===== config.mk =====
export PLATFORM = asap7
export DESIGN_NAME = gate_pattern_gen_flat
export DESIGN_NICKNAME = d
export VERILOG_FILES = /design/src/rtl/gate_pattern_gen_if.sv /design/src/rtl/gate_pattern_gen.sv /design/src/flat_wrapper.sv
export SDC_FILE = /design/constraint.sdc
export NUM_CORES = 1
export LEC_CHECK = 0
export ABC_AREA = 1
export BUFFER_PORTS_ARGS = -buffer_cell BUFx2_ASAP7_75t_R
export CAP_MARGIN = 20
export CORE_ASPECT_RATIO = 0.75
export CORE_UTILIZATION = 30
export CORNER = BC
export DETAILED_ROUTE_END_ITERATION = 8
export MAX_ROUTING_LAYER = M5
export PLACE_DENSITY_LB_ADDON = 0.05
export SETUP_SLACK_MARGIN = 50.0
export SLEW_MARGIN = 20
export SYNTH_ARGS = -nofsm -noshare
export SYNTH_HDL_FRONTEND = slang
export SYNTH_SLANG_ARGS = --single-unit
export TNS_END_PERCENT = 20

===== constraint.sdc =====
# times in ps, capacitances in fF
create_clock -name clk -period 220 [get_ports clk]
set_clock_uncertainty 10 [all_clocks]
set_input_delay 55 -clock clk [delete_from_list [all_inputs] [get_ports clk]]
set_output_delay 55 -clock clk [all_outputs]
set_load 0.5 [all_outputs]

===== src/rtl/gate_pattern_gen_if.sv =====
// Handshake and pattern bus between the pattern generator and the checker that drives it.
// The master side issues start/stop/run_len; the slave side produces the gate inputs and status.
interface gate_pattern_gen_if #(
  parameter int CNT_W = 8
);
  logic             start;
  logic             stop;
  logic [CNT_W-1:0] run_len;
  logic             a;
  logic             b;
  logic             valid;
  logic             busy;
  logic             done;
  logic [CNT_W-1:0] cycle_cnt;

  modport master (
    output start, stop, run_len,
    input  a, b, valid, busy, done, cycle_cnt
  );

  modport slave (
    input  start, stop, run_len,
    output a, b, valid, busy, done, cycle_cnt
  );
endinterface


===== src/rtl/gate_pattern_gen.sv =====
// Clocked stimulus source for two-input gate blocks: toggles a and b with independent
// periods for a programmable number of cycles, then pulses done for one cycle.
module gate_pattern_gen #(
  parameter int A_PERIOD = 2,
  parameter int B_PERIOD = 3,
  parameter int CNT_W    = 8
) (
  input  logic                clk,
  input  logic                rst,
  gate_pattern_gen_if.slave   bus
);

  localparam int A_W = $clog2(A_PERIOD) + 1;
  localparam int B_W = $clog2(B_PERIOD) + 1;
  localparam logic [A_W-1:0] A_LAST = A_W'(A_PERIOD - 1);
  localparam logic [B_W-1:0] B_LAST = B_W'(B_PERIOD - 1);

  typedef enum logic [1:0] {
    S_IDLE,
    S_RUN,
    S_DONE
  } state_t;

  state_t           r_state;
  state_t           w_next_state;
  logic             r_a;
  logic             r_b;
  logic             w_a;
  logic             w_b;
  logic [A_W-1:0]   r_a_cnt;
  logic [A_W-1:0]   w_a_cnt;
  logic [B_W-1:0]   r_b_cnt;
  logic [B_W-1:0]   w_b_cnt;
  logic [CNT_W-1:0] r_cycle_cnt;
  logic [CNT_W-1:0] w_cycle_cnt;
  logic [CNT_W-1:0] r_run_len;
  logic [CNT_W-1:0] w_run_len;
  logic             r_valid;
  logic             r_busy;
  logic             r_done;

  // Next-state and next-pattern logic; the ending edge of a run holds a/b/cycle_cnt
  // so DONE shows the last sample, and leaving DONE clears them for IDLE.
  always_comb begin
    w_next_state = r_state;
    w_a          = r_a;
    w_b          = r_b;
    w_a_cnt      = r_a_cnt;
    w_b_cnt      = r_b_cnt;
    w_cycle_cnt  = r_cycle_cnt;
    w_run_len    = r_run_len;
    case (r_state)
      S_IDLE: begin
        w_a         = 1'b0;
        w_b         = 1'b0;
        w_a_cnt     = '0;
        w_b_cnt     = '0;
        w_cycle_cnt = '0;
        if (bus.start) begin
          w_run_len    = bus.run_len;
          w_next_state = (bus.run_len == '0) ? S_DONE : S_RUN;
        end
      end
      S_RUN: begin
        if (bus.stop || (r_cycle_cnt == r_run_len - CNT_W'(1))) begin
          w_next_state = S_DONE;
        end else begin
          w_cycle_cnt = r_cycle_cnt + CNT_W'(1);
          if (r_a_cnt == A_LAST) begin
            w_a     = ~r_a;
            w_a_cnt = '0;
          end else begin
            w_a_cnt = r_a_cnt + A_W'(1);
          end
          if (r_b_cnt == B_LAST) begin
            w_b     = ~r_b;
            w_b_cnt = '0;
          end else begin
            w_b_cnt = r_b_cnt + B_W'(1);
          end
        end
      end
      S_DONE: begin
        w_next_state = S_IDLE;
        w_a          = 1'b0;
        w_b          = 1'b0;
        w_a_cnt      = '0;
        w_b_cnt      = '0;
        w_cycle_cnt  = '0;
      end
      default: begin
        w_next_state = S_IDLE;
      end
    endcase
  end

  // Status flags are decoded from the next state so every output leaves a flop.
  always_ff @(posedge clk) begin
    if (rst) begin
      r_state     <= S_IDLE;
      r_a         <= 1'b0;
      r_b         <= 1'b0;
      r_a_cnt     <= '0;
      r_b_cnt     <= '0;
      r_cycle_cnt <= '0;
      r_run_len   <= '0;
      r_valid     <= 1'b0;
      r_busy      <= 1'b0;
      r_done      <= 1'b0;
    end else begin
      r_state     <= w_next_state;
      r_a         <= w_a;
      r_b         <= w_b;
      r_a_cnt     <= w_a_cnt;
      r_b_cnt     <= w_b_cnt;
      r_cycle_cnt <= w_cycle_cnt;
      r_run_len   <= w_run_len;
      r_valid     <= (w_next_state == S_RUN);
      r_busy      <= (w_next_state != S_IDLE);
      r_done      <= (w_next_state == S_DONE);
    end
  end

  assign bus.a         = r_a;
  assign bus.b         = r_b;
  assign bus.valid     = r_valid;
  assign bus.busy      = r_busy;
  assign bus.done      = r_done;
  assign bus.cycle_cnt = r_cycle_cnt;

endmodule


===== src/flat_wrapper.sv =====
// flat-port wrapper written by rule: the top's interface ports become plain ports
module gate_pattern_gen_flat 
#(
  parameter int A_PERIOD = 2,
  parameter int B_PERIOD = 3,
  parameter int CNT_W    = 8
)
  (clk, rst, bus_start, bus_stop, bus_run_len, bus_a, bus_b, bus_valid, bus_busy, bus_done, bus_cycle_cnt);
  gate_pattern_gen_if #(.CNT_W(CNT_W)) bus_i ();
  input  logic clk;
  input  logic rst;
  input wire logic [$bits(bus_i.start)-1:0] bus_start;
  input wire logic [$bits(bus_i.stop)-1:0] bus_stop;
  input wire logic [$bits(bus_i.run_len)-1:0] bus_run_len;
  output wire logic [$bits(bus_i.a)-1:0] bus_a;
  output wire logic [$bits(bus_i.b)-1:0] bus_b;
  output wire logic [$bits(bus_i.valid)-1:0] bus_valid;
  output wire logic [$bits(bus_i.busy)-1:0] bus_busy;
  output wire logic [$bits(bus_i.done)-1:0] bus_done;
  output wire logic [$bits(bus_i.cycle_cnt)-1:0] bus_cycle_cnt;
  assign bus_i.start = bus_start;
  assign bus_i.stop = bus_stop;
  assign bus_i.run_len = bus_run_len;
  assign bus_a = bus_i.a;
  assign bus_b = bus_i.b;
  assign bus_valid = bus_i.valid;
  assign bus_busy = bus_i.busy;
  assign bus_done = bus_i.done;
  assign bus_cycle_cnt = bus_i.cycle_cnt;
  gate_pattern_gen #(.A_PERIOD(A_PERIOD), .B_PERIOD(B_PERIOD), .CNT_W(CNT_W)) u_core (.clk(clk), .rst(rst), .bus(bus_i));
endmodule

===== asap7_excerpts/config.mk =====
# Some lines of asap7/config.mk
# The design's config.mk overrides what is set with ?=.
export DONT_USE_CELLS          = *x1p*_ASAP7* *xp*_ASAP7*
export DONT_USE_CELLS          += SDF* ICG*
export IO_PLACER_H             ?= M4
export IO_PLACER_V             ?= M5
export MIN_ROUTING_LAYER       ?= M2
export MIN_CLK_ROUTING_LAYER   ?= M4
export MAX_ROUTING_LAYER       ?= M7

===== asap7_excerpts/tech.lef =====
# Some lines of asap7/lef/asap7_tech_1x_201209.lef
LAYER M1
  TYPE ROUTING ;
  DIRECTION VERTICAL ;
  PITCH 0.036 ;
  WIDTH 0.018 ;
END M1
LAYER M2
  TYPE ROUTING ;
  DIRECTION HORIZONTAL ;
  WIDTH 0.018 ;
  PITCH 0.045 0.036 ;
END M2
LAYER M3
  TYPE ROUTING ;
  DIRECTION VERTICAL ;
  PITCH 0.036 ;
  WIDTH 0.018 ;
END M3
LAYER M4
  TYPE ROUTING ;
  DIRECTION HORIZONTAL ;
  PITCH 0.048 ;
  WIDTH 0.024 ;
END M4
LAYER M5
  TYPE ROUTING ;
  DIRECTION VERTICAL ;
  PITCH 0.048 ;
  WIDTH 0.024 ;
END M5
LAYER M6
  TYPE ROUTING ;
  DIRECTION HORIZONTAL ;
  PITCH 0.064 ;
  WIDTH 0.032 ;
END M6
LAYER M7
  TYPE ROUTING ;
  DIRECTION VERTICAL ;
  PITCH 0.064 ;
  WIDTH 0.032 ;
  TYPE ROUTING ;
  DIRECTION VERTICAL ;
END M7
# Some lines of asap7/lef/asap7sc7p5t_28_R_1x_220121a.lef
SITE asap7sc7p5t
  CLASS CORE ;
  SIZE 0.054 BY 0.270 ;
END asap7sc7p5t

===== asap7_excerpts/setRC.tcl =====
# Some lines of asap7/setRC.tcl
# kohm/um and fF/um, for estimates until the routed wires are extracted.
set_layer_rc -layer M2 -resistance 4.62311E-02 -capacitance 1.84542E-01
set_layer_rc -layer M3 -resistance 3.63251E-02 -capacitance 1.53955E-01
set_layer_rc -layer M4 -resistance 2.03083E-02 -capacitance 1.89434E-01
set_layer_rc -layer M5 -resistance 1.93005E-02 -capacitance 1.71593E-01
set_layer_rc -layer M6 -resistance 1.18619E-02 -capacitance 1.76146E-01
set_layer_rc -layer M7 -resistance 1.25311E-02 -capacitance 1.47030E-01
set_wire_rc -signal -resistance 3.23151E-02 -capacitance 1.73323E-01
set_wire_rc -clock -resistance 5.13971E-02 -capacitance 1.44549E-01

===== asap7_excerpts/cells.lib =====
/* Parts of the Liberty data used for synthesis and timing (excerpt, values as in the source).
   Cells: for some kinds of gate, the type with the most total area after synthesis of the first
   run. Some cells of the worst setup path after layout of the first run are included. Some of that
   path's arcs have their delay table, in full. Units and nominal conditions, the same in each file,
   are given once. Everything else is left out. */
/* asap7/lib/NLDM/asap7sc7p5t_AO_RVT_FF_nldm_211120.lib.gz */
library (asap7sc7p5t_AO_RVT_FF_nldm_211120) {
  delay_model : table_lookup;
  capacitive_load_unit (1,ff);
  leakage_power_unit : "1pW";
  time_unit : "1ps";
  voltage_unit : "1V";
  input_threshold_pct_fall : 50;
  input_threshold_pct_rise : 50;
  nom_temperature : 0;
  nom_voltage : 0.77;
  output_threshold_pct_fall : 50;
  output_threshold_pct_rise : 50;
  slew_lower_threshold_pct_fall : 10;
  slew_lower_threshold_pct_rise : 10;
  slew_upper_threshold_pct_fall : 90;
  slew_upper_threshold_pct_rise : 90;
  operating_conditions (PVT_0P77V_0C) {
    process : 1;
    temperature : 0;
    voltage : 0.77;
  }
  lu_table_template (delay_template_7x7_x1) {
    variable_1 : input_net_transition;
    variable_2 : total_output_net_capacitance;
  }
  cell (AOI21x1_ASAP7_75t_R) {
    area : 0.11664;
    leakage_power () {
      value : 80.7926;
    }
    pin (Y) {
      direction : output;
      function : "(!A1 * !B) + (!A2 * !B)";
      max_capacitance : 23.04;
      timing () {
        related_pin : "A2";
        timing_sense : negative_unate;
        timing_type : combinational;
        cell_rise (delay_template_7x7_x1) {
          index_1 ("5, 10, 20, 40, 80, 160, 320");
          index_2 ("0.36, 0.72, 1.44, 2.88, 5.76, 11.52, 23.04");
          values ( \
            "6.61904, 7.57595, 9.43794, 13.1391, 20.4504, 35.0378, 64.2007", \
            "7.76555, 8.77546, 10.6628, 14.3608, 21.6687, 36.3202, 65.4578", \
            "9.39493, 10.5845, 12.7651, 16.7629, 24.143, 38.7732, 67.8957", \
            "11.7534, 13.1869, 15.8286, 20.4805, 28.7235, 43.594, 72.5818", \
            "15.2158, 17.0023, 20.3459, 26.1667, 36.0269, 52.7429, 82.5106", \
            "20.6427, 22.9044, 27.1395, 34.3163, 46.5634, 66.3428, 100.886", \
            "29.273, 32.1719, 37.6842, 47.0505, 62.379, 87.3435, 128.041" \
          );
        }
      }
    }
    pin (A1) {
      direction : input;
      capacitance : 1.23979;
    }
    pin (A2) {
      direction : input;
      capacitance : 1.08977;
    }
    pin (B) {
      direction : input;
      capacitance : 1.24162;
    }
  }
}
/* asap7/lib/NLDM/asap7sc7p5t_SIMPLE_RVT_FF_nldm_211120.lib.gz */
library (asap7sc7p5t_SIMPLE_RVT_FF_nldm_250407) {
  lu_table_template (delay_template_7x7) {
    variable_1 : input_net_transition;
    variable_2 : total_output_net_capacitance;
  }
  cell (NAND2x2_ASAP7_75t_R) {
    area : 0.1458;
    pin (Y) {
      direction : output;
      function : "(!A) + (!B)";
      max_capacitance : 92.16;
      timing () {
        related_pin : "A";
        timing_sense : negative_unate;
        timing_type : combinational;
        cell_rise (delay_template_7x7) {
          index_1 ("5, 10, 20, 40, 80, 160, 320");
          index_2 ("1.44, 2.88, 5.76, 11.52, 23.04, 46.08, 92.16");
          values ( \
            "7.70223, 9.71987, 13.6363, 21.3366, 36.6264, 67.135, 128.084", \
            "9.34862, 11.3785, 15.3199, 23.0438, 38.3531, 68.8662, 129.848", \
            "12.2252, 14.6549, 18.7669, 26.515, 41.8539, 72.3806, 133.367", \
            "16.3774, 19.5022, 24.8643, 33.517, 48.88, 79.4439, 140.475", \
            "22.4811, 26.5498, 33.5988, 44.9362, 62.9085, 93.5507, 154.657", \
            "31.7285, 37.1278, 46.3945, 61.2255, 84.9883, 121.485, 183.076", \
            "46.8582, 53.7978, 65.5195, 85.1937, 116.415, 164.683, 238.864" \
          );
        }
      }
    }
    pin (A) {
      direction : input;
      capacitance : 2.09909;
    }
    pin (B) {
      direction : input;
      capacitance : 2.22176;
    }
  }
  cell (NOR2x1_ASAP7_75t_R) {
    area : 0.08748;
    cell_leakage_power : 45.8729;
    leakage_power () {
      value : 45.8729;
    }
    pin (Y) {
      direction : output;
      function : "(!A * !B)";
      max_capacitance : 46.08;
    }
    pin (A) {
      direction : input;
      capacitance : 1.08944;
    }
    pin (B) {
      direction : input;
      capacitance : 1.10419;
    }
  }
  cell (XOR2x2_ASAP7_75t_R) {
    area : 0.16038;
    pin (Y) {
      direction : output;
      function : "(A * !B) + (!A * B)";
      max_capacitance : 92.16;
      timing () {
        related_pin : "A";
        timing_sense : non_unate;
        timing_type : combinational;
        cell_rise (delay_template_7x7) {
          index_1 ("5, 10, 20, 40, 80, 160, 320");
          index_2 ("1.44, 2.88, 5.76, 11.52, 23.04, 46.08, 92.16");
          values ( \
            "23.4709, 26.0977, 30.5693, 38.6187, 54.0005, 84.4399, 145.205", \
            "24.9618, 27.5928, 32.0635, 40.1134, 55.4939, 85.9426, 146.701", \
            "27.5547, 30.1879, 34.6614, 42.7134, 58.1006, 88.5449, 149.304", \
            "31.3886, 34.001, 38.463, 46.5056, 61.9142, 92.3565, 153.093", \
            "37.0121, 39.6316, 44.0942, 52.1406, 67.5065, 97.9539, 158.701", \
            "45.4209, 48.0438, 52.5235, 60.5976, 75.9754, 106.402, 167.142", \
            "58.165, 60.816, 65.3113, 73.4073, 88.825, 119.302, 180.009" \
          );
        }
      }
    }
    pin (A) {
      direction : input;
      capacitance : 0.995826;
    }
    pin (B) {
      direction : input;
      capacitance : 1.08174;
    }
  }
}
/* asap7/lib/NLDM/asap7sc7p5t_SEQ_RVT_FF_nldm_220123.lib */
library (asap7sc7p5t_SEQ_RVT_FF_nldm_220123) {
  cell (DFFHQNx1_ASAP7_75t_R) {
    area : 0.2916;
    leakage_power () {
      value : 150.698;
    }
    pin (QN) {
      direction : output;
      function : "IQN";
      max_capacitance : 46.08;
    }
    pin (CLK) {
      direction : input;
      capacitance : 0.52201;
    }
    pin (D) {
      direction : input;
      capacitance : 0.62135;
    }
    ff (IQN,IQNN) {
      clocked_on : "CLK";
      next_state : "!D";
    }
  }
}

# [Word-level counts from Yosys, hierarchy flattened]
# Cells that the tools add are included.
[totals] register_bits=28 in_bits=12 output_inout_bits=13
[classes] n_reduce_logical=10 n_addsub=4 muxes=18 n_eq_ne=10 bitwise_logic=2
[op_table] op="$pmux W8 S2" n=1
[op_table] op="$mux W2" n=5
[op_table] op="$add A8 B1 Y8 const B" n=1
[op_table] op="$eq A8 B8 Y1" n=1
[op_table] op="$logic_not A8 Y1" n=1
[op_table] op="$mux W8" n=1
[op_table] op="$pmux W2 S2" n=2
[op_table] op="$sub A8 B1 Y8 const B" n=1
[op_table] op="$eq A2 B1 Y1 const B" n=3
[op_table] op="$mux W3" n=2
[op_table] op="$pmux W3 S2" n=1
[op_table] op="$reduce_and A3 Y1" n=2
[op_table] op="$eq A2 B2 Y1 const B" n=2
[op_table] op="$mux W1" n=4
[op_table] op="$ne A2 B1 Y1 const B" n=2
[op_table] op="$pmux W1 S2" n=2
[op_table] op="$reduce_and A2 Y1" n=2
[op_table] op="$reduce_bool A2 Y1" n=2
[op_table] op="$add A3 B1 Y3 const B" n=1
[op_table] op="$eq A3 B2 Y1 const B" n=1
[op_table] op="$add A2 B1 Y2 const B" n=1
[op_table] op="$logic_not A2 Y1" n=1
[op_table] op="$ne A2 B2 Y1 const B" n=1
[op_table] op="$not A1 Y1" n=2
[op_table] op="other kinds (2)" n=2

# [Longest topological paths before layout]
# Gate-level depths: netlist of the first run.
[logic_depth] depth_word=6 mapped_depth=14

# [Worst setup path before layout of the first run]
# OpenSTA, ideal clock, no wires.
[synth_path] path_kind="reg2reg" from="register u_core.r_run_len[0]" to="register u_core.r_cycle_cnt[5] (netlist: u_core.bus.cycle_cnt[5])" setup_ps=14.9 synth_period_minus_slack_ps=250.6 t_arrival_ps=225.7 required_time_ps=195.1 path_stages_with_launch=12 path_slack_ps=-30.6 path_cell_list="DFFHQNx1 NAND2x2 NOR2x1 XOR2x2 XOR2x1 NAND2x1 NOR2x1 AOI21x1 AOI21x1 BUFx6f OAI21x1 AOI21x1"
[synth_via] elab_chain_cells=5
[synth_rtl] item="start, declared" line_no="gate_pattern_gen.sv:36" source="logic [CNT_W-1:0] r_run_len;"
[synth_rtl] item="start signal, assigned" line_no="gate_pattern_gen.sv:117" source="r_run_len <= w_run_len;"
[synth_rtl] item="$sub A8 B1 Y8" line_no="gate_pattern_gen.sv:65" source="if (bus.stop || (r_cycle_cnt == r_run_len - CNT_W'(1))) begin"
[synth_rtl] item="$eq A8 B8 Y1" line_no="gate_pattern_gen.sv:65"
[synth_rtl] item="$logic_or A1 B1 Y1" line_no="gate_pattern_gen.sv:65"
[synth_rtl] item="$ne A2 B2 Y1 (no line)"
[synth_rtl] item="$reduce_and A2 Y1 (no line)"
[synth_rtl] item="end signal, assigned" line_no="gate_pattern_gen.sv:116" source="r_cycle_cnt <= w_cycle_cnt;"
[synth_rtl] item="end, declared" line_no="gate_pattern_gen.sv:34" source="logic [CNT_W-1:0] r_cycle_cnt;"
# Every way passes these cells.
# A chain may end at the register's enable or synchronous reset.

# [Worst setup path after layout of the first run]
[layout_path] from="register u_core.r_run_len[1]" to="register u_core.r_b (netlist: u_core.bus.b)"
[layout_via] elab_chain_cells=5
[layout_rtl] item="$sub A8 B1 Y8" line_no="gate_pattern_gen.sv:65"
[layout_rtl] item="$eq A8 B8 Y1" line_no="gate_pattern_gen.sv:65"
[layout_rtl] item="$logic_or A1 B1 Y1" line_no="gate_pattern_gen.sv:65"
[layout_rtl] item="$ne A2 B2 Y1 (no line)"
[layout_rtl] item="$reduce_and A3 Y1 (no line)"
[layout_rtl] item="end signal, assigned" line_no="gate_pattern_gen.sv:113" source="r_b <= w_b;"
[layout_rtl] item="end, declared" line_no="gate_pattern_gen.sv:27" source="logic r_b;"
# Every way passes these cells.

# [Use of the excerpt's cells after synthesis of the first run]
[synth_cell_usage] cell_type="DFFHQNx1" n=26 area_um2=7.582
[synth_cell_usage] cell_type="AOI21x1" n=19 area_um2=2.216
[synth_cell_usage] cell_type="NOR2x1" n=23 area_um2=2.012
[synth_cell_usage] cell_type="XOR2x2" n=9 area_um2=1.443
[synth_cell_usage] cell_type="NAND2x2" n=3 area_um2=0.437
[synth_cell_usage] cell_type="types not in the excerpt (21)" n=134 area_um2=11.256
[synth_cell_usage] cell_type="total" n=214 area_um2=24.946

# [Slew, load and delay along the final worst setup path of the first run]
# With extracted wires. A load is pins plus wire; the timer also models wire resistance, so a delay can differ from the table's value at that load.
[layout_path_start] path_kind="reg2reg" launch_clk_at_ps=37.6
[layout_path_arcs] cell_type="DFFHQNx1" arc="CLK -> QN" edges="rise -> fall" wire_delay_in_ps=0.0 input_slew_ps=33.7 fanout=3 output_load_fF=3.71 arc_delay_ps=50.9 out_arrival_ps=88.5
[layout_path_arcs] cell_type="NAND2x2" arc="A -> Y" edges="fall -> rise" wire_delay_in_ps=0.3 input_slew_ps=29.6 fanout=4 output_load_fF=4.37 arc_delay_ps=19.2 out_arrival_ps=108.0
[layout_path_arcs] cell_type="BUFx3" arc="A -> Y" edges="rise -> rise" wire_delay_in_ps=0.4 input_slew_ps=22.9 fanout=1 output_load_fF=1.14 arc_delay_ps=16.0 out_arrival_ps=124.4
[layout_path_arcs] cell_type="OAI21x1" arc="A2 -> Y" edges="rise -> fall" wire_delay_in_ps=0.1 input_slew_ps=6.2 fanout=1 output_load_fF=1.14 arc_delay_ps=7.2 out_arrival_ps=131.7
[layout_path_arcs] cell_type="NAND2x1" arc="B -> Y" edges="fall -> rise" wire_delay_in_ps=0.1 input_slew_ps=12.5 fanout=2 output_load_fF=1.77 arc_delay_ps=11.5 out_arrival_ps=143.3
[layout_path_arcs] cell_type="BUFx3" arc="A -> Y" edges="rise -> rise" wire_delay_in_ps=0.1 input_slew_ps=16.3 fanout=1 output_load_fF=1.01 arc_delay_ps=14.3 out_arrival_ps=157.8
[layout_path_arcs] cell_type="XOR2x2" arc="A -> Y" edges="rise -> rise" wire_delay_in_ps=0.1 input_slew_ps=5.7 fanout=1 output_load_fF=1.27 arc_delay_ps=23.4 out_arrival_ps=181.2
[layout_path_arcs] cell_type="AOI21x1" arc="B -> Y" edges="rise -> fall" wire_delay_in_ps=0.1 input_slew_ps=8.7 fanout=1 output_load_fF=1.20 arc_delay_ps=7.2 out_arrival_ps=188.4
[layout_path_arcs] cell_type="NAND2x1" arc="A -> Y" edges="fall -> rise" wire_delay_in_ps=0.1 input_slew_ps=11.7 fanout=1 output_load_fF=2.10 arc_delay_ps=13.6 out_arrival_ps=202.2
[layout_path_arcs] cell_type="OAI21x1" arc="A2 -> Y" edges="rise -> fall" wire_delay_in_ps=0.5 input_slew_ps=18.4 fanout=3 output_load_fF=2.65 arc_delay_ps=12.5 out_arrival_ps=215.2
[layout_path_arcs] cell_type="AOI21x1" arc="A2 -> Y" edges="fall -> rise" wire_delay_in_ps=0.3 input_slew_ps=17.4 fanout=6 output_load_fF=6.77 arc_delay_ps=25.8 out_arrival_ps=241.3
[layout_path_arcs] cell_type="NAND3x1" arc="A -> Y" edges="rise -> fall" wire_delay_in_ps=0.7 input_slew_ps=46.4 fanout=1 output_load_fF=1.17 arc_delay_ps=11.3 out_arrival_ps=253.3
[layout_path_arcs] cell_type="AOI21x1" arc="A2 -> Y" edges="fall -> rise" wire_delay_in_ps=0.1 input_slew_ps=16.6 fanout=1 output_load_fF=0.77 arc_delay_ps=10.1 out_arrival_ps=263.5
[layout_path_end] t_arrival_ps=263.6 required_time_ps=238.5 path_slack_ps=-25.1

==> impl_results.html, run 1 <==
<table>
<tr><th>Metric</th><th>Value</th></tr>
<tr><th colspan="2">STA</th></tr>
<tr><td>Setup TNS</td><td>-317.1 ps</td></tr>
<tr><td>Max Clk Rate</td><td>4080 MHz</td></tr>
<tr><td>Final Hold Violating Endpoints</td><td>0</td></tr>
<tr><td>Finish-stage setup viols</td><td>17</td></tr>
<tr><td>Post-Route Hold Slack</td><td>20.77 ps</td></tr>
<tr><td>RSZ-0062 raised after global routing</td><td>yes</td></tr>
<tr><td>Relative slew margins</td><td>83.45%</td></tr>
<tr><td>Clock period minus worst slack</td><td>245.1 ps</td></tr>
<tr><td>Slew of the pin with the lowest slew margin</td><td>52.96 ps</td></tr>
<tr><td>Number of max-slew violations in the final report</td><td>0</td></tr>
<tr><td>Final Cycle Share</td><td>111.4%</td></tr>
<tr><td>Final critical-path setup slack</td><td>-25.08 ps</td></tr>
<tr><th colspan="2">Setup path</th></tr>
<tr><td>Data required time of the worst path</td><td>238 ps</td></tr>
<tr><td>Startpoint type of the worst setup path</td><td>flip-flop</td></tr>
<tr><td>Signal arrival time at the worst endpoint</td><td>264 ps</td></tr>
<tr><td>CP delay by family, top</td><td>compound AO/OA/AOI/OAI gates</td></tr>
<tr><td>Worst Path Class, Setup</td><td>flip-flop to flip-flop</td></tr>
<tr><td>Element type at the critical path end</td><td>flip-flop</td></tr>
<tr><td>Cell breakdown of the critical path</td><td>NAND2x2 &gt; BUFx3 &gt; OAI21x1 &gt; NAND2x1 &gt; BUFx3 &gt; XOR2x2 &gt; AOI21x1 &gt; NAND2x1 &gt; OAI21x1 &gt; AOI21x1 &gt; NAND3x1 &gt; AOI21x1</td></tr>
<tr><td>Longest individual stage delay on the worst path</td><td>51 ps</td></tr>
<tr><td>Critical path buffer and inverter count</td><td>2</td></tr>
<tr><td>Worst path most repeated cell</td><td>AOI21x1</td></tr>
<tr><td>Worst Path Max Fanout</td><td>6</td></tr>
<tr><td>Slowest cell on the critical path</td><td>DFFHQNx1</td></tr>
<tr><th colspan="2">Floorplanning</th></tr>
<tr><td>Width of the die</td><td>12.53 um</td></tr>
<tr><td>Die extent in y</td><td>9.897 um</td></tr>
<tr><td>Floorplan Core Area</td><td>79.20 um2</td></tr>
<tr><td>I/O pin total</td><td>25</td></tr>
<tr><td>Die area</td><td>124.0 um2</td></tr>
<tr><td>Number of rows created at floorplan</td><td>28</td></tr>
<tr><td>Initial cell density of the core</td><td>31.50%</td></tr>
<tr><th colspan="2">Power and ir drop</th></tr>
<tr><td>Total leakage power</td><td>21.42 nW</td></tr>
<tr><td>Cell internal power dissipation</td><td>302.6 uW</td></tr>
<tr><td>Switching power as a share of total power</td><td>33.89%</td></tr>
<tr><td>Post-route total power</td><td>457.8 uW</td></tr>
<tr><td>Clk network pwr share</td><td>17.6%</td></tr>
<tr><td>Power density cells</td><td>14,400 nW/um2</td></tr>
<tr><td>Net switching power</td><td>155.1 uW</td></tr>
<tr><td>Comb pwr share</td><td>38.1%</td></tr>
<tr><td>Largest voltage drop on the vdd net</td><td>0.003528 V</td></tr>
<tr><td>Seq pwr share</td><td>44.3%</td></tr>
<tr><th colspan="2">Synth</th></tr>
<tr><td>Synthesized Nets</td><td>226</td></tr>
<tr><td>Mean post-synth cell area</td><td>0.1166 um2</td></tr>
<tr><td>Most numerous cell in the Yosys netlist</td><td>INVx1</td></tr>
<tr><td>Fraction of post-synthesis cell area in the top cell type by area</td><td>30.39%</td></tr>
<tr><td>Async set-or-reset flop fraction in the synthesized netlist</td><td>0%</td></tr>
<tr><td>Share of the yosys chip area belonging to registers</td><td>30.39%</td></tr>
<tr><td>Cell type with the highest aggregate area in the netlist</td><td>DFFHQNx1</td></tr>
<tr><td>Synthesized area</td><td>24.95 um2</td></tr>
<tr><td>Synthesized instance count</td><td>214</td></tr>
<tr><td>Synth unique cells</td><td>26</td></tr>
<tr><td>Primary FF master, synth</td><td>DFFHQNx1</td></tr>
<tr><td>Number of register bits inferred by synthesis</td><td>26</td></tr>
<tr><td>Ys Warns</td><td>1</td></tr>
<tr><td>Top post-synthesis cells by count</td><td>INVx1 (40), DFFHQNx1 (26), NOR2x1 (23), NAND2x1 (22), AOI21x1 (19)</td></tr>
<tr><td>Cells taking the most area after synthesis</td><td>DFFHQNx1 (30%), AOI21x1 (8.9%), NOR2x1 (8.1%)</td></tr>
<tr><th colspan="2">Clocking</th></tr>
<tr><td>Clock buffers created by TritonCTS</td><td>3</td></tr>
<tr><td>CTS clk-pin slew, worst paths</td><td>36 ps</td></tr>
<tr><td>Post-CTS Hold Fix Bufs</td><td>0</td></tr>
<tr><td>Max H-tree Level</td><td>1</td></tr>
<tr><td>CTS tree</td><td>built</td></tr>
<tr><td>Clock insertion delay at the later pin of the skew report</td><td>39 ps</td></tr>
<tr><td>Root buf cell</td><td>BUFx2</td></tr>
<tr><td>Maximum number of buffers from clock root to sink</td><td>2</td></tr>
<tr><td>CTS sink cnt</td><td>26</td></tr>
<tr><th colspan="2">Cells and area</th></tr>
<tr><td>Final Instance Count excl. Fillers</td><td>326</td></tr>
<tr><td>Footprint of the multi-input gates</td><td>14.86 um2</td></tr>
<tr><td>Fill cell count</td><td>421</td></tr>
<tr><td>P&amp;R area growth vs syn</td><td>27.47%</td></tr>
<tr><td>Area of all placed cells without fillers</td><td>31.80 um2</td></tr>
<tr><td>Ratio of cells with drive above 1 in the final layout</td><td>42.22%</td></tr>
<tr><td># diodes</td><td>0</td></tr>
<tr><td>Combined flip-flop and latch cell area</td><td>7.596 um2</td></tr>
<tr><td>Utilization of the core after routing</td><td>40.15%</td></tr>
<tr><td>Final nets</td><td>283</td></tr>
<tr><th colspan="2">GRT</th></tr>
<tr><td>All-Layer GR Usage</td><td>6.558%</td></tr>
<tr><td>Via count of the first global-routing pass</td><td>1,744</td></tr>
<tr><td>Total global routing overflow</td><td>0</td></tr>
<tr><td>Global-route wire length before repair</td><td>798 um</td></tr>
<tr><td>Pin count of the biggest net entering global routing</td><td>16</td></tr>
<tr><th colspan="2">Place</th></tr>
<tr><td>Setup slack after placement</td><td>-25.48 ps</td></tr>
<tr><td>Final weighted congestion in routability-driven placement</td><td>0.5500</td></tr>
<tr><td>Estimated wirelength of the detail-placed design</td><td>399.1 um</td></tr>
<tr><td>IO Port Bufs</td><td>24</td></tr>
<tr><td>Post-placement cell count</td><td>320</td></tr>
<tr><td>Placement-stage cell area</td><td>30.75 um2</td></tr>
<tr><th colspan="2">Detailed routing</th></tr>
<tr><td>Antenna Violating Nets Remaining</td><td>0</td></tr>
<tr><td>WL/cell</td><td>1.436 um</td></tr>
<tr><td>Drt pass-1 iters</td><td>3</td></tr>
<tr><td>DR iter-0 viols</td><td>26</td></tr>
<tr><td>Via Count</td><td>1,759</td></tr>
<tr><td>Number of vias per cell after detailed routing</td><td>5.396</td></tr>
<tr><td>Number of remaining DRC errors</td><td>0</td></tr>
<tr><td>Aggregate routed wire length</td><td>468 um</td></tr>
<tr><th colspan="2">Run</th></tr>
<tr><td>Max_cap viols</td><td>0</td></tr>
<tr><th colspan="2">Min path</th></tr>
<tr><td>Path class of the lowest-slack min-delay path</td><td>input pin to flip-flop</td></tr>
<tr><th colspan="2">Run status</th></tr>
<tr><td>Failing checks</td><td>negative setup slack</td></tr>
<tr><td>Run status</td><td>complete, but fails checks</td></tr>
</table>
-- worst paths after layout --
check / startpoint / end / slack [ps] / cells past startpoint
worst max register to register: u_core.r_run_len[1] / u_core.bus.b / -25 / 12
worst min-delay path: rst / u_core.bus.a / 21 / 2
worst min register to register: u_core.r_a_cnt[1] / u_core.r_a_cnt[1] / 29 / 1
worst max-delay path: u_core.r_run_len[1] / u_core.bus.b / -25 / 12
-- power by group through the flow --
stage          Clock (mW)  Combinational, mW  Sequential [mW]
5_1_grt            0.0885              0.183            0.204
6_report           0.0808              0.174            0.203
3_3_place_gp            0              0.170            0.209
2_1_floorplan           0              0.129            0.209
4_1_cts            0.0846              0.174            0.203
3_5_place_dp            0              0.169            0.209
-- what timing repair did --
| item | CTS | global route |
|---|---|---|
| gates resized for setup | 15 | 5 |
| pin swaps | 14 | 10 |
| setup buffers | 1 | 1 |
| setup endpoints to repair | 34 | 29 |
-- cell families after synthesis --
group           share of synthesized area, %
compound gates                         25.89
flops                                  30.39
buf+inv                                10.34
simple gates                           25.54
xor+xnor                               7.832
-- cell type report --
cell class | instances | area share [%]
repair buffers | 59 | 16.87
clock inverters | 1 | 0.2293
inverters | 44 | 6.465
well taps | 56 | 5.135
flip-flops and latches | 26 | 23.89
multi-input cells | 137 | 46.72
clock buffers | 3 | 0.6878
-- sequential cells by signal (all words and copies together), names as in the netlist --
register / flops
u_core.bus.valid: 1
u_core.r_state: 1
u_core.bus.cycle_cnt: 8
u_core.bus.a: 1
u_core.r_b_cnt: 3
u_core.r_run_len: 8
u_core.r_a_cnt: 2
u_core.bus.b: 1
u_core.bus.busy: 1
-- placed cells by master (no fill, tap or decap) --
cell	instances
XNOR2x2	1
AND3x2	1
AND5x1	1
BUFx2	21
NAND2x2	4
AOI21x1	19
INVx1	36
BUFx3	33
OA21x2	11
DFFHQNx1	25
NOR2x2	1
OR4x1	1
NAND3x1	2
BUFx6f	8
AO21x1	5
XOR2x2	9
AND4x1	1
INVx3	2
AND3x1	4
NAND2x1	21
OA211x2	8
DFFHQNx2	1
XOR2x1	2
OAI21x1	15
AND2x2	6
NOR2x1	23
INVx2	7
NOR3x1	1
OR2x2	1
-- layer usage --
| metal | GRT usage [%] | wire length, um | vias up | share of wire, % |
|---|---|---|---|---|
| M2 | 13.08 | 234 | 917 | 50 |
| M3 | 9.009 | 199 | 49 | 43 |
| M1 | - | - | 779 | - |
| M4 | 1.614 | 24 | 14 | 5.1 |
| M6 | - | 0 | 0 | 0 |
| M5 | 0.9738 | 10 | 0 | 2.1 |
| M7 | - | 0 | - | 0 |
Power figures use the tool's default switching activity.
==> run 2, diff against run 1 <==
- CORE_MARGIN: unset -> 1.2
- TNS_END_PERCENT: 20 -> 100
==> run 2 against run 1 <==
Compared with the run above:
- the run still ends with negative setup slack unresolved
- worst setup slack gained 0.96 ps
- clock power grew 7.7%
- register-to-register slack is essentially flat
- wire length grew 5.3%
- final cell count grew 4.3%
- power grew 2.9%
- combinational power grew 5%
- first-iteration DRC count grew 15%
- non-clock buffer count grew 14
- final area grew 4.3%
- worst hold slack lost 0.33 ps
- maximum frequency grew 0.39%
- largest power group unchanged
==> impl_results.html, run 2 (synthesized netlist as in run 1, its figures left out) <==
<table>
<tr><th>Metric</th><th>Value</th></tr>
<tr><th colspan="2">Setup path</th></tr>
<tr><td>Length in cells of the worst reg-to-reg path</td><td>11 (was 12)</td></tr>
<tr><td>Flop-to-flop setup slack</td><td>-24 ps (was -25 ps)</td></tr>
<tr><td>Signal arrival time at the worst endpoint</td><td>263 ps (was 264 ps)</td></tr>
<tr><td>Worst Path Max Fanout</td><td>6 (unchanged)</td></tr>
<tr><td>FF-to-FF Start</td><td>u_core.r_run_len[1] (unchanged)</td></tr>
<tr><td>Data required time of the worst path</td><td>238 ps (about the same)</td></tr>
<tr><td>Worst Path Class, Setup</td><td>flip-flop to flip-flop (unchanged)</td></tr>
<tr><td>Startpoint type of the worst setup path</td><td>flip-flop (unchanged)</td></tr>
<tr><td>Source of the critical timing path</td><td>u_core.r_run_len[1] (unchanged)</td></tr>
<tr><td>Element type at the critical path end</td><td>flip-flop (unchanged)</td></tr>
<tr><td>Crit Reg-Reg Endpoint</td><td>u_core.bus.cycle_cnt[5] (was u_core.bus.b)</td></tr>
<tr><th colspan="2">STA</th></tr>
<tr><td>RSZ-0062 raised after global routing</td><td>yes (unchanged)</td></tr>
<tr><td>Max Clk Rate</td><td>4096 MHz (was 4080 MHz)</td></tr>
<tr><td>Clock period minus worst slack</td><td>244.1 ps (was 245.1 ps)</td></tr>
<tr><td>Final Hold Violating Endpoints</td><td>0 (unchanged)</td></tr>
<tr><td>Setup TNS</td><td>-286.6 ps (was -317.1 ps)</td></tr>
<tr><td>Slew of the pin with the lowest slew margin</td><td>50.29 ps (was 52.96 ps)</td></tr>
<tr><td>Post-Route Hold Slack</td><td>20.44 ps (was 20.77 ps)</td></tr>
<tr><td>Number of max-slew violations in the final report</td><td>0 (unchanged)</td></tr>
<tr><td>Finish-stage setup viols</td><td>16 (was 17)</td></tr>
<tr><td>Final Cycle Share</td><td>111.0% (was 111.4%)</td></tr>
<tr><td>Relative slew margins</td><td>84.29% (was 83.45%)</td></tr>
<tr><td>Final critical-path setup slack</td><td>-24.12 ps (was -25.08 ps)</td></tr>
<tr><th colspan="2">Run status</th></tr>
<tr><td>Failing checks</td><td>negative setup slack (unchanged)</td></tr>
<tr><td>Run status</td><td>complete, but fails checks (unchanged)</td></tr>
<tr><th colspan="2">Detailed routing</th></tr>
<tr><td>Number of remaining DRC errors</td><td>0 (unchanged)</td></tr>
<tr><td>WL/cell</td><td>1.450 um (was 1.436 um)</td></tr>
<tr><td>Drt pass-1 iters</td><td>3 (unchanged)</td></tr>
<tr><td>Antenna Violating Nets Remaining</td><td>0 (unchanged)</td></tr>
<tr><td>Via Count</td><td>1,817 (was 1,759)</td></tr>
<tr><td>Aggregate routed wire length</td><td>493 um (was 468 um)</td></tr>
<tr><td>DR iter-0 viols</td><td>30 (was 26)</td></tr>
<tr><td>Number of vias per cell after detailed routing</td><td>5.344 (was 5.396)</td></tr>
<tr><th colspan="2">Floorplanning</th></tr>
<tr><td>Die extent in y</td><td>10.30 um (was 9.897 um)</td></tr>
<tr><td>Die area</td><td>133.1 um2 (was 124.0 um2)</td></tr>
<tr><td>Initial cell density of the core</td><td>31.50% (unchanged)</td></tr>
<tr><td>I/O pin total</td><td>25 (unchanged)</td></tr>
<tr><td>Floorplan Core Area</td><td>79.20 um2 (unchanged)</td></tr>
<tr><td>Number of rows created at floorplan</td><td>28 (unchanged)</td></tr>
<tr><td>Width of the die</td><td>12.93 um (was 12.53 um)</td></tr>
<tr><th colspan="2">Run</th></tr>
<tr><td>Max_cap viols</td><td>0 (unchanged)</td></tr>
<tr><th colspan="2">Cells and area</th></tr>
<tr><td>Final Instance Count excl. Fillers</td><td>340 (was 326)</td></tr>
<tr><td>Ratio of cells with drive above 1 in the final layout</td><td>45.77% (was 42.22%)</td></tr>
<tr><td>Most common cell after layout, fill and taps aside</td><td>BUFx3 (was INVx1)</td></tr>
<tr><td>Highest-count cells in the layout ignoring fill and taps</td><td>BUFx3 (54), INVx1 (34), DFFHQNx1 (25) (was INVx1 (36), BUFx3 (33), DFFHQNx1 (25))</td></tr>
<tr><td>Utilization of the core after routing</td><td>41.88% (was 40.15%)</td></tr>
<tr><td>Final nets</td><td>297 (was 283)</td></tr>
<tr><td>P&amp;R area growth vs syn</td><td>32.97% (was 27.47%)</td></tr>
<tr><td># diodes</td><td>0 (unchanged)</td></tr>
<tr><th colspan="2">GRT</th></tr>
<tr><td>All-Layer GR Usage</td><td>6.072% (was 6.558%)</td></tr>
<tr><td>Global-route wire length before repair</td><td>805 um (was 798 um)</td></tr>
<tr><td>Via count of the first global-routing pass</td><td>1,707 (was 1,744)</td></tr>
<tr><td>Total global routing overflow</td><td>0 (unchanged)</td></tr>
<tr><td>Pin count of the biggest net entering global routing</td><td>17 (was 16)</td></tr>
<tr><th colspan="2">Min path</th></tr>
<tr><td>Worst hold path stage count</td><td>2 (unchanged)</td></tr>
<tr><td>Sink of the worst hold path</td><td>u_core.bus.b (was u_core.bus.a)</td></tr>
<tr><td>Path class of the lowest-slack min-delay path</td><td>input pin to flip-flop (unchanged)</td></tr>
<tr><td>Hold Crit Start</td><td>rst (unchanged)</td></tr>
<tr><th colspan="2">Power and ir drop</th></tr>
<tr><td>Largest voltage drop on the vdd net</td><td>0.003884 V (was 0.003528 V)</td></tr>
<tr><td>Power density cells</td><td>14,200 nW/um2 (was 14,400 nW/um2)</td></tr>
<tr><td>Total leakage power</td><td>23.20 nW (was 21.42 nW)</td></tr>
<tr><td>Post-route total power</td><td>471.0 uW (was 457.8 uW)</td></tr>
<tr><th colspan="2">Clocking</th></tr>
<tr><td>Clock buffers created by TritonCTS</td><td>3 (unchanged)</td></tr>
<tr><td>CTS tree</td><td>built (unchanged)</td></tr>
<tr><td>Post-CTS Hold Fix Bufs</td><td>0 (unchanged)</td></tr>
<tr><td>Clock insertion delay at the later pin of the skew report</td><td>38 ps (was 39 ps)</td></tr>
<tr><td>Maximum number of buffers from clock root to sink</td><td>2 (unchanged)</td></tr>
<tr><td>CTS clk-pin slew, worst paths</td><td>34 ps (was 36 ps)</td></tr>
<tr><td>Root buf cell</td><td>BUFx2 (unchanged)</td></tr>
<tr><td>CTS sink cnt</td><td>26 (unchanged)</td></tr>
<tr><td>Max H-tree Level</td><td>1 (unchanged)</td></tr>
<tr><th colspan="2">Place</th></tr>
<tr><td>Final weighted congestion in routability-driven placement</td><td>0.5764 (was 0.5500)</td></tr>
<tr><td>Post-placement cell count</td><td>320 (unchanged)</td></tr>
<tr><td>Estimated wirelength of the detail-placed design</td><td>396.5 um (was 399.1 um)</td></tr>
<tr><td>IO Port Bufs</td><td>24 (unchanged)</td></tr>
</table>
## run 2: metal layers
metal / vias up / global-route usage, % / wire length, um
M4: 14 / 1.502 / 25
M2: 942 / 12.54 / 254
M6: 0 / - / 0
M3: 54 / 7.901 / 201
M5: 0 / 0.9420 / 12
M7: - / - / 0
M1: 807 / - / -
## run 2: report_power, final
group | switching (mW) | internal, mW | total [mW]
clock | 0.0573 | 0.0297 | 0.0870
sequential | 0.00956 | 0.192 | 0.202
combinational | 0.0887 | 0.0935 | 0.182
total | 0.156 | 0.315 | 0.471
## run 2: cell type report
type | instances | area (um2)
sequential | 26 | 7.596
tap | 56 | 1.633
fill | 453 | 46.03
multi-input combinational | 137 | 14.90
inverter | 44 | 2.085
timing repair buffer | 73 | 6.619
clock buffer | 4 | 0.3353
## run 2: through the flow
stage	setup slack [ps]	instance area, um2
final	-24.12	33.17
after global routing	-35.62	33.17
after CTS	-25.72	32.67
after detailed placement	-24.39	30.69
after global placement	-22.95	30.69
after floorplan	-27.91	25.00
## run 2: how the worst max path moves through the flow
stage / to / slack [ps] / cells past startpoint
after floorplan: u_core.bus.b / -28 / 13
after global placement: u_core.r_b_cnt[0] / -23 / 12
after detailed placement: u_core.bus.cycle_cnt[4] / -24 / 11
after CTS: u_core.bus.cycle_cnt[5] / -26 / 11
after global routing: u_core.bus.cycle_cnt[5] / -36 / 11
final: u_core.bus.cycle_cnt[5] / -24 / 11
## run 2: what timing repair did
action	CTS	global route
setup buffers	12	4
cloned	0	0
endpoints found under the setup margin	29	29
hold endpoints to repair	0	0
resized for setup	24	4
pin swaps	22	4
## run 2: critical path, stage by stage, from the launching register on
cell	delay, ps
DFFHQNx1	53
NAND2x2	19
NOR2x1	14
XOR2x2	29
XOR2x1	16
NAND2x1	8
NOR2x1	9
AOI21x1	10
AOI21x1	22
BUFx3	22
OAI21x1	9
AOI21x1	11
==> run 3, diff against run 2 <==
- BUFFER_PORTS_ARGS: -buffer_cell BUFx2_ASAP7_75t_R -> unset
- CTS_BUF_LIST: unset -> BUFx4_ASAP7_75t_R
- DONT_BUFFER_PORTS: unset -> 1
- SKIP_LAST_GASP: unset -> 1
==> run 3 against run 2 <==
Compared with the run above:
- count of clock-buffer cells in the layout shrank 1
- worst setup slack gained 3.6 ps
- final cell count fell by 9.1%
- register-to-register slack better by 4 ps
- the flow finishes with violations (negative hold slack, negative setup slack)
- largest power group unchanged
- core utilization is 3.4 points lower
- global-route usage is essentially flat
==> impl_results.html, run 3 (synthesized netlist as in run 1, its figures left out) <==
<table>
<tr><th>Metric</th><th>Value</th></tr>
<tr><th colspan="2">Power and ir drop</th></tr>
<tr><td>Post-route total power</td><td>461.2 uW (was 471.0 uW)</td></tr>
<tr><td>Seq pwr share</td><td>43.5% (was 42.8%)</td></tr>
<tr><td>Power density cells</td><td>15,120 nW/um2 (was 14,200 nW/um2)</td></tr>
<tr><td>Net switching power</td><td>151.9 uW (was 155.6 uW)</td></tr>
<tr><td>Cell internal power dissipation</td><td>309.2 uW (was 315.3 uW)</td></tr>
<tr><td>Comb pwr share</td><td>36.3% (was 38.7%)</td></tr>
<tr><td>Switching power as a share of total power</td><td>32.95% (was 33.04%)</td></tr>
<tr><td>Clk network pwr share</td><td>20.1% (was 18.5%)</td></tr>
<tr><td>Largest voltage drop on the vdd net</td><td>0.003556 V (was 0.003884 V)</td></tr>
<tr><td>Total leakage power</td><td>20.60 nW (was 23.20 nW)</td></tr>
<tr><th colspan="2">GRT</th></tr>
<tr><td>M3 GRT Util</td><td>8.059% (was 7.901%)</td></tr>
<tr><td>Via count of the first global-routing pass</td><td>1,701 (was 1,707)</td></tr>
<tr><td>Layer with the highest usage after global routing</td><td>M2 (unchanged)</td></tr>
<tr><td>Total global routing overflow</td><td>0 (unchanged)</td></tr>
<tr><td>Pin count of the biggest net entering global routing</td><td>18 (was 17)</td></tr>
<tr><td>All-Layer GR Usage</td><td>6.111% (was 6.072%)</td></tr>
<tr><td>M2 usage</td><td>11.82% (was 12.54%)</td></tr>
<tr><td>M4 global-route usage</td><td>2.013% (was 1.502%)</td></tr>
<tr><td>Global-route wire length before repair</td><td>808 um (was 805 um)</td></tr>
<tr><th colspan="2">Floorplanning</th></tr>
<tr><td>Initial cell density of the core</td><td>31.50% (unchanged)</td></tr>
<tr><td>Width of the die</td><td>12.93 um (unchanged)</td></tr>
<tr><td>Floorplan Core Area</td><td>79.20 um2 (unchanged)</td></tr>
<tr><td>Die area</td><td>133.1 um2 (unchanged)</td></tr>
<tr><td>Number of rows created at floorplan</td><td>28 (unchanged)</td></tr>
<tr><td>Die extent in y</td><td>10.30 um (unchanged)</td></tr>
<tr><td>I/O pin total</td><td>25 (unchanged)</td></tr>
<tr><th colspan="2">STA</th></tr>
<tr><td>Number of max-slew violations in the final report</td><td>0 (unchanged)</td></tr>
<tr><td>Final critical-path setup slack</td><td>-20.50 ps (was -24.12 ps)</td></tr>
<tr><td>Relative slew margins</td><td>65.30% (was 84.29%)</td></tr>
<tr><td>Clock period minus worst slack</td><td>240.5 ps (was 244.1 ps)</td></tr>
<tr><td>Final Hold Violating Endpoints</td><td>4 (was 0)</td></tr>
<tr><td>Setup TNS</td><td>-265.6 ps (was -286.6 ps)</td></tr>
<tr><td>Final Cycle Share</td><td>109.3% (was 111.0%)</td></tr>
<tr><td>RSZ-0062 raised after global routing</td><td>yes (unchanged)</td></tr>
<tr><td>Post-Route Hold Slack</td><td>-5.301 ps (was 20.44 ps)</td></tr>
<tr><td>Slew of the pin with the lowest slew margin</td><td>111.0 ps (was 50.29 ps)</td></tr>
<tr><td>Max Clk Rate</td><td>4158 MHz (was 4096 MHz)</td></tr>
<tr><td>Finish-stage setup viols</td><td>15 (was 16)</td></tr>
<tr><th colspan="2">Cells and area</th></tr>
<tr><td>Final nets</td><td>266 (was 297)</td></tr>
<tr><td># diodes</td><td>0 (unchanged)</td></tr>
<tr><td>Ratio of cells with drive above 1 in the final layout</td><td>38.34% (was 45.77%)</td></tr>
<tr><td>Area of all placed cells without fillers</td><td>30.50 um2 (was 33.17 um2)</td></tr>
<tr><td>Highest-count cells in the layout ignoring fill and taps</td><td>INVx1 (36), BUFx3 (35), DFFHQNx1 (25) (was BUFx3 (54), INVx1 (34), DFFHQNx1 (25))</td></tr>
<tr><td>P&amp;R area growth vs syn</td><td>22.27% (was 32.97%)</td></tr>
<tr><td>Final Instance Count excl. Fillers</td><td>309 (was 340)</td></tr>
<tr><td>Fill cell count</td><td>420 (was 453)</td></tr>
<tr><td>Most common cell after layout, fill and taps aside</td><td>INVx1 (was BUFx3)</td></tr>
<tr><td>Footprint of the multi-input gates</td><td>14.86 um2 (was 14.90 um2)</td></tr>
<tr><td>Combined flip-flop and latch cell area</td><td>7.596 um2 (unchanged)</td></tr>
<tr><th colspan="2">Clocking</th></tr>
<tr><td>CTS clk-pin slew, worst paths</td><td>22 ps (was 34 ps)</td></tr>
<tr><td>Max H-tree Level</td><td>1 (unchanged)</td></tr>
<tr><td>CTS tree</td><td>built (unchanged)</td></tr>
<tr><td>Clock buffers created by TritonCTS</td><td>3 (unchanged)</td></tr>
<tr><td>CTS sink cnt</td><td>26 (unchanged)</td></tr>
<tr><td>Clock insertion delay at the later pin of the skew report</td><td>41 ps (was 38 ps)</td></tr>
<tr><td>Root buf cell</td><td>BUFx4 (was BUFx2)</td></tr>
<tr><td>Maximum number of buffers from clock root to sink</td><td>2 (unchanged)</td></tr>
<tr><th colspan="2">Run</th></tr>
<tr><td>Max_cap viols</td><td>0 (unchanged)</td></tr>
<tr><th colspan="2">Setup path</th></tr>
<tr><td>Slowest cell on the critical path</td><td>DFFHQNx1 (unchanged)</td></tr>
<tr><td>Critical path buffer and inverter count</td><td>3 (was 1)</td></tr>
<tr><td>Cell breakdown of the critical path</td><td>NAND2x2 &gt; BUFx3 &gt; OAI21x1 &gt; NAND2x1 &gt; XOR2x2 &gt; OAI21x1 &gt; NOR2x1 &gt; AOI21x1 &gt; AOI21x1 &gt; BUFx6f &gt; BUFx6f &gt; OAI21x1 &gt; AOI21x1 (was NAND2x2 &gt; NOR2x1 &gt; XOR2x2 &gt; XOR2x1 &gt; NAND2x1 &gt; NOR2x1 &gt; AOI21x1 &gt; AOI21x1 &gt; BUFx3 &gt; OAI21x1 &gt; AOI21x1)</td></tr>
<tr><td>Startpoint type of the worst setup path</td><td>flip-flop (unchanged)</td></tr>
<tr><td>Signal arrival time at the worst endpoint</td><td>265 ps (was 263 ps)</td></tr>
<tr><td>Longest individual stage delay on the worst path</td><td>49 ps (was 53 ps)</td></tr>
<tr><td>Worst Path Class, Setup</td><td>flip-flop to flip-flop (unchanged)</td></tr>
<tr><td>Data required time of the worst path</td><td>244 ps (was 238 ps)</td></tr>
<tr><td>CP delay by family, top</td><td>compound AO/OA/AOI/OAI gates (was flip-flops)</td></tr>
<tr><td>Worst Path Max Fanout</td><td>5 (was 6)</td></tr>
<tr><td>Element type at the critical path end</td><td>flip-flop (unchanged)</td></tr>
<tr><th colspan="2">Detailed routing</th></tr>
<tr><td>DR iter-0 viols</td><td>25 (was 30)</td></tr>
<tr><td>Number of remaining DRC errors</td><td>0 (unchanged)</td></tr>
<tr><td>Drt pass-1 iters</td><td>3 (unchanged)</td></tr>
<tr><td>Number of vias per cell after detailed routing</td><td>5.744 (was 5.344)</td></tr>
<tr><td>Aggregate routed wire length</td><td>513 um (was 493 um)</td></tr>
<tr><td>WL/cell</td><td>1.660 um (was 1.450 um)</td></tr>
<tr><td>Antenna Violating Nets Remaining</td><td>0 (unchanged)</td></tr>
<tr><td>Via Count</td><td>1,775 (was 1,817)</td></tr>
<tr><th colspan="2">Place</th></tr>
<tr><td>Post-placement cell count</td><td>295 (was 320)</td></tr>
<tr><td>Final weighted congestion in routability-driven placement</td><td>0.5897 (was 0.5764)</td></tr>
<tr><td>Placement-stage cell area</td><td>28.97 um2 (was 30.69 um2)</td></tr>
<tr><td>Estimated wirelength of the detail-placed design</td><td>405.3 um (was 396.5 um)</td></tr>
<tr><td>IO Port Bufs</td><td>0 (was 24)</td></tr>
<tr><th colspan="2">Run status</th></tr>
<tr><td>Run status</td><td>complete, but fails checks (unchanged)</td></tr>
<tr><td>Failing checks</td><td>negative hold slack, negative setup slack (was negative setup slack)</td></tr>
<tr><th colspan="2">Min path</th></tr>
<tr><td>Path class of the lowest-slack min-delay path</td><td>input pin to flip-flop (unchanged)</td></tr>
</table>
## run 3: cell count changes in the layout (fill, tap and decap cells not counted), sizes merged
cell / previous run / this run
BUF: 77 / 45
INV: 44 / 45
## run 3: metal layers
metal / up-vias / share of wire, % / wire (um)
M1: 745 / - / -
M2: 947 / 48 / 244
M3: 69 / 41 / 209
M4: 14 / 8.0 / 41
M5: 0 / 3.1 / 16
M6: 0 / 0 / 0
M7: - / 0 / 0
## run 3: final cells by class
type | count | area share (%)
inverter | 44 | 6.788
tap | 56 | 5.354
timing repair buffer | 42 | 13.05
sequential | 26 | 24.90
clock inverter | 1 | 0.1912
multi-input combinational | 137 | 48.71
clock buffer | 3 | 1.004
## run 3: worst register-to-register path, delay by kind of cell, from the launching register on
kind | cells | stage delay, ps
buffers and inverters | 3 | 47
and+or+nand+nor | 3 | 41
AOI/OAI and AO/OA | 6 | 59
xor gates and xnor gates | 1 | 27
DFF | 1 | 49
## run 3: worst paths after layout
check / from / endpoint / slack, ps / cells after the start
hold / removal: rst / u_core.bus.a / -5 / 1
hold reg to reg: u_core.r_a_cnt[1] / u_core.r_a_cnt[1] / 27 / 1
setup / recovery: u_core.r_run_len[0] / u_core.bus.a / -21 / 13
setup reg to reg: u_core.r_run_len[0] / u_core.bus.a / -21 / 13
## run 3: timing repair
item                                   in CTS  in global routing
pin swaps                                   6                  0
setup endpoints to repair                  25                 32
cloned                                      0                  1
setup buffers                               9                  0
endpoints found under the hold margin       4                  4
gates resized for setup                     9                  4
## run 3: stage by stage
step / utilization (%) / worst slack (ps) / hold WS (ps)
after floorplan: - / -27.91 / 25.73
after global placement: 36.58 / -21.85 / 26.97
after detailed placement: 36.58 / -25.20 / 26.91
after CTS: 38.33 / -20.86 / -6.250
after global routing: 38.51 / -31.38 / -6.828
final: 38.51 / -20.50 / -5.301
## run 3: power by group through the flow
stage               Clock, mW  Combinational, mW  Sequential [mW]
floorplan                   0              0.129            0.209
global placement            0              0.160            0.208
detailed placement          0              0.160            0.208
CTS                    0.0962              0.167            0.201
global route            0.100              0.176            0.202
finish                 0.0928              0.168            0.201
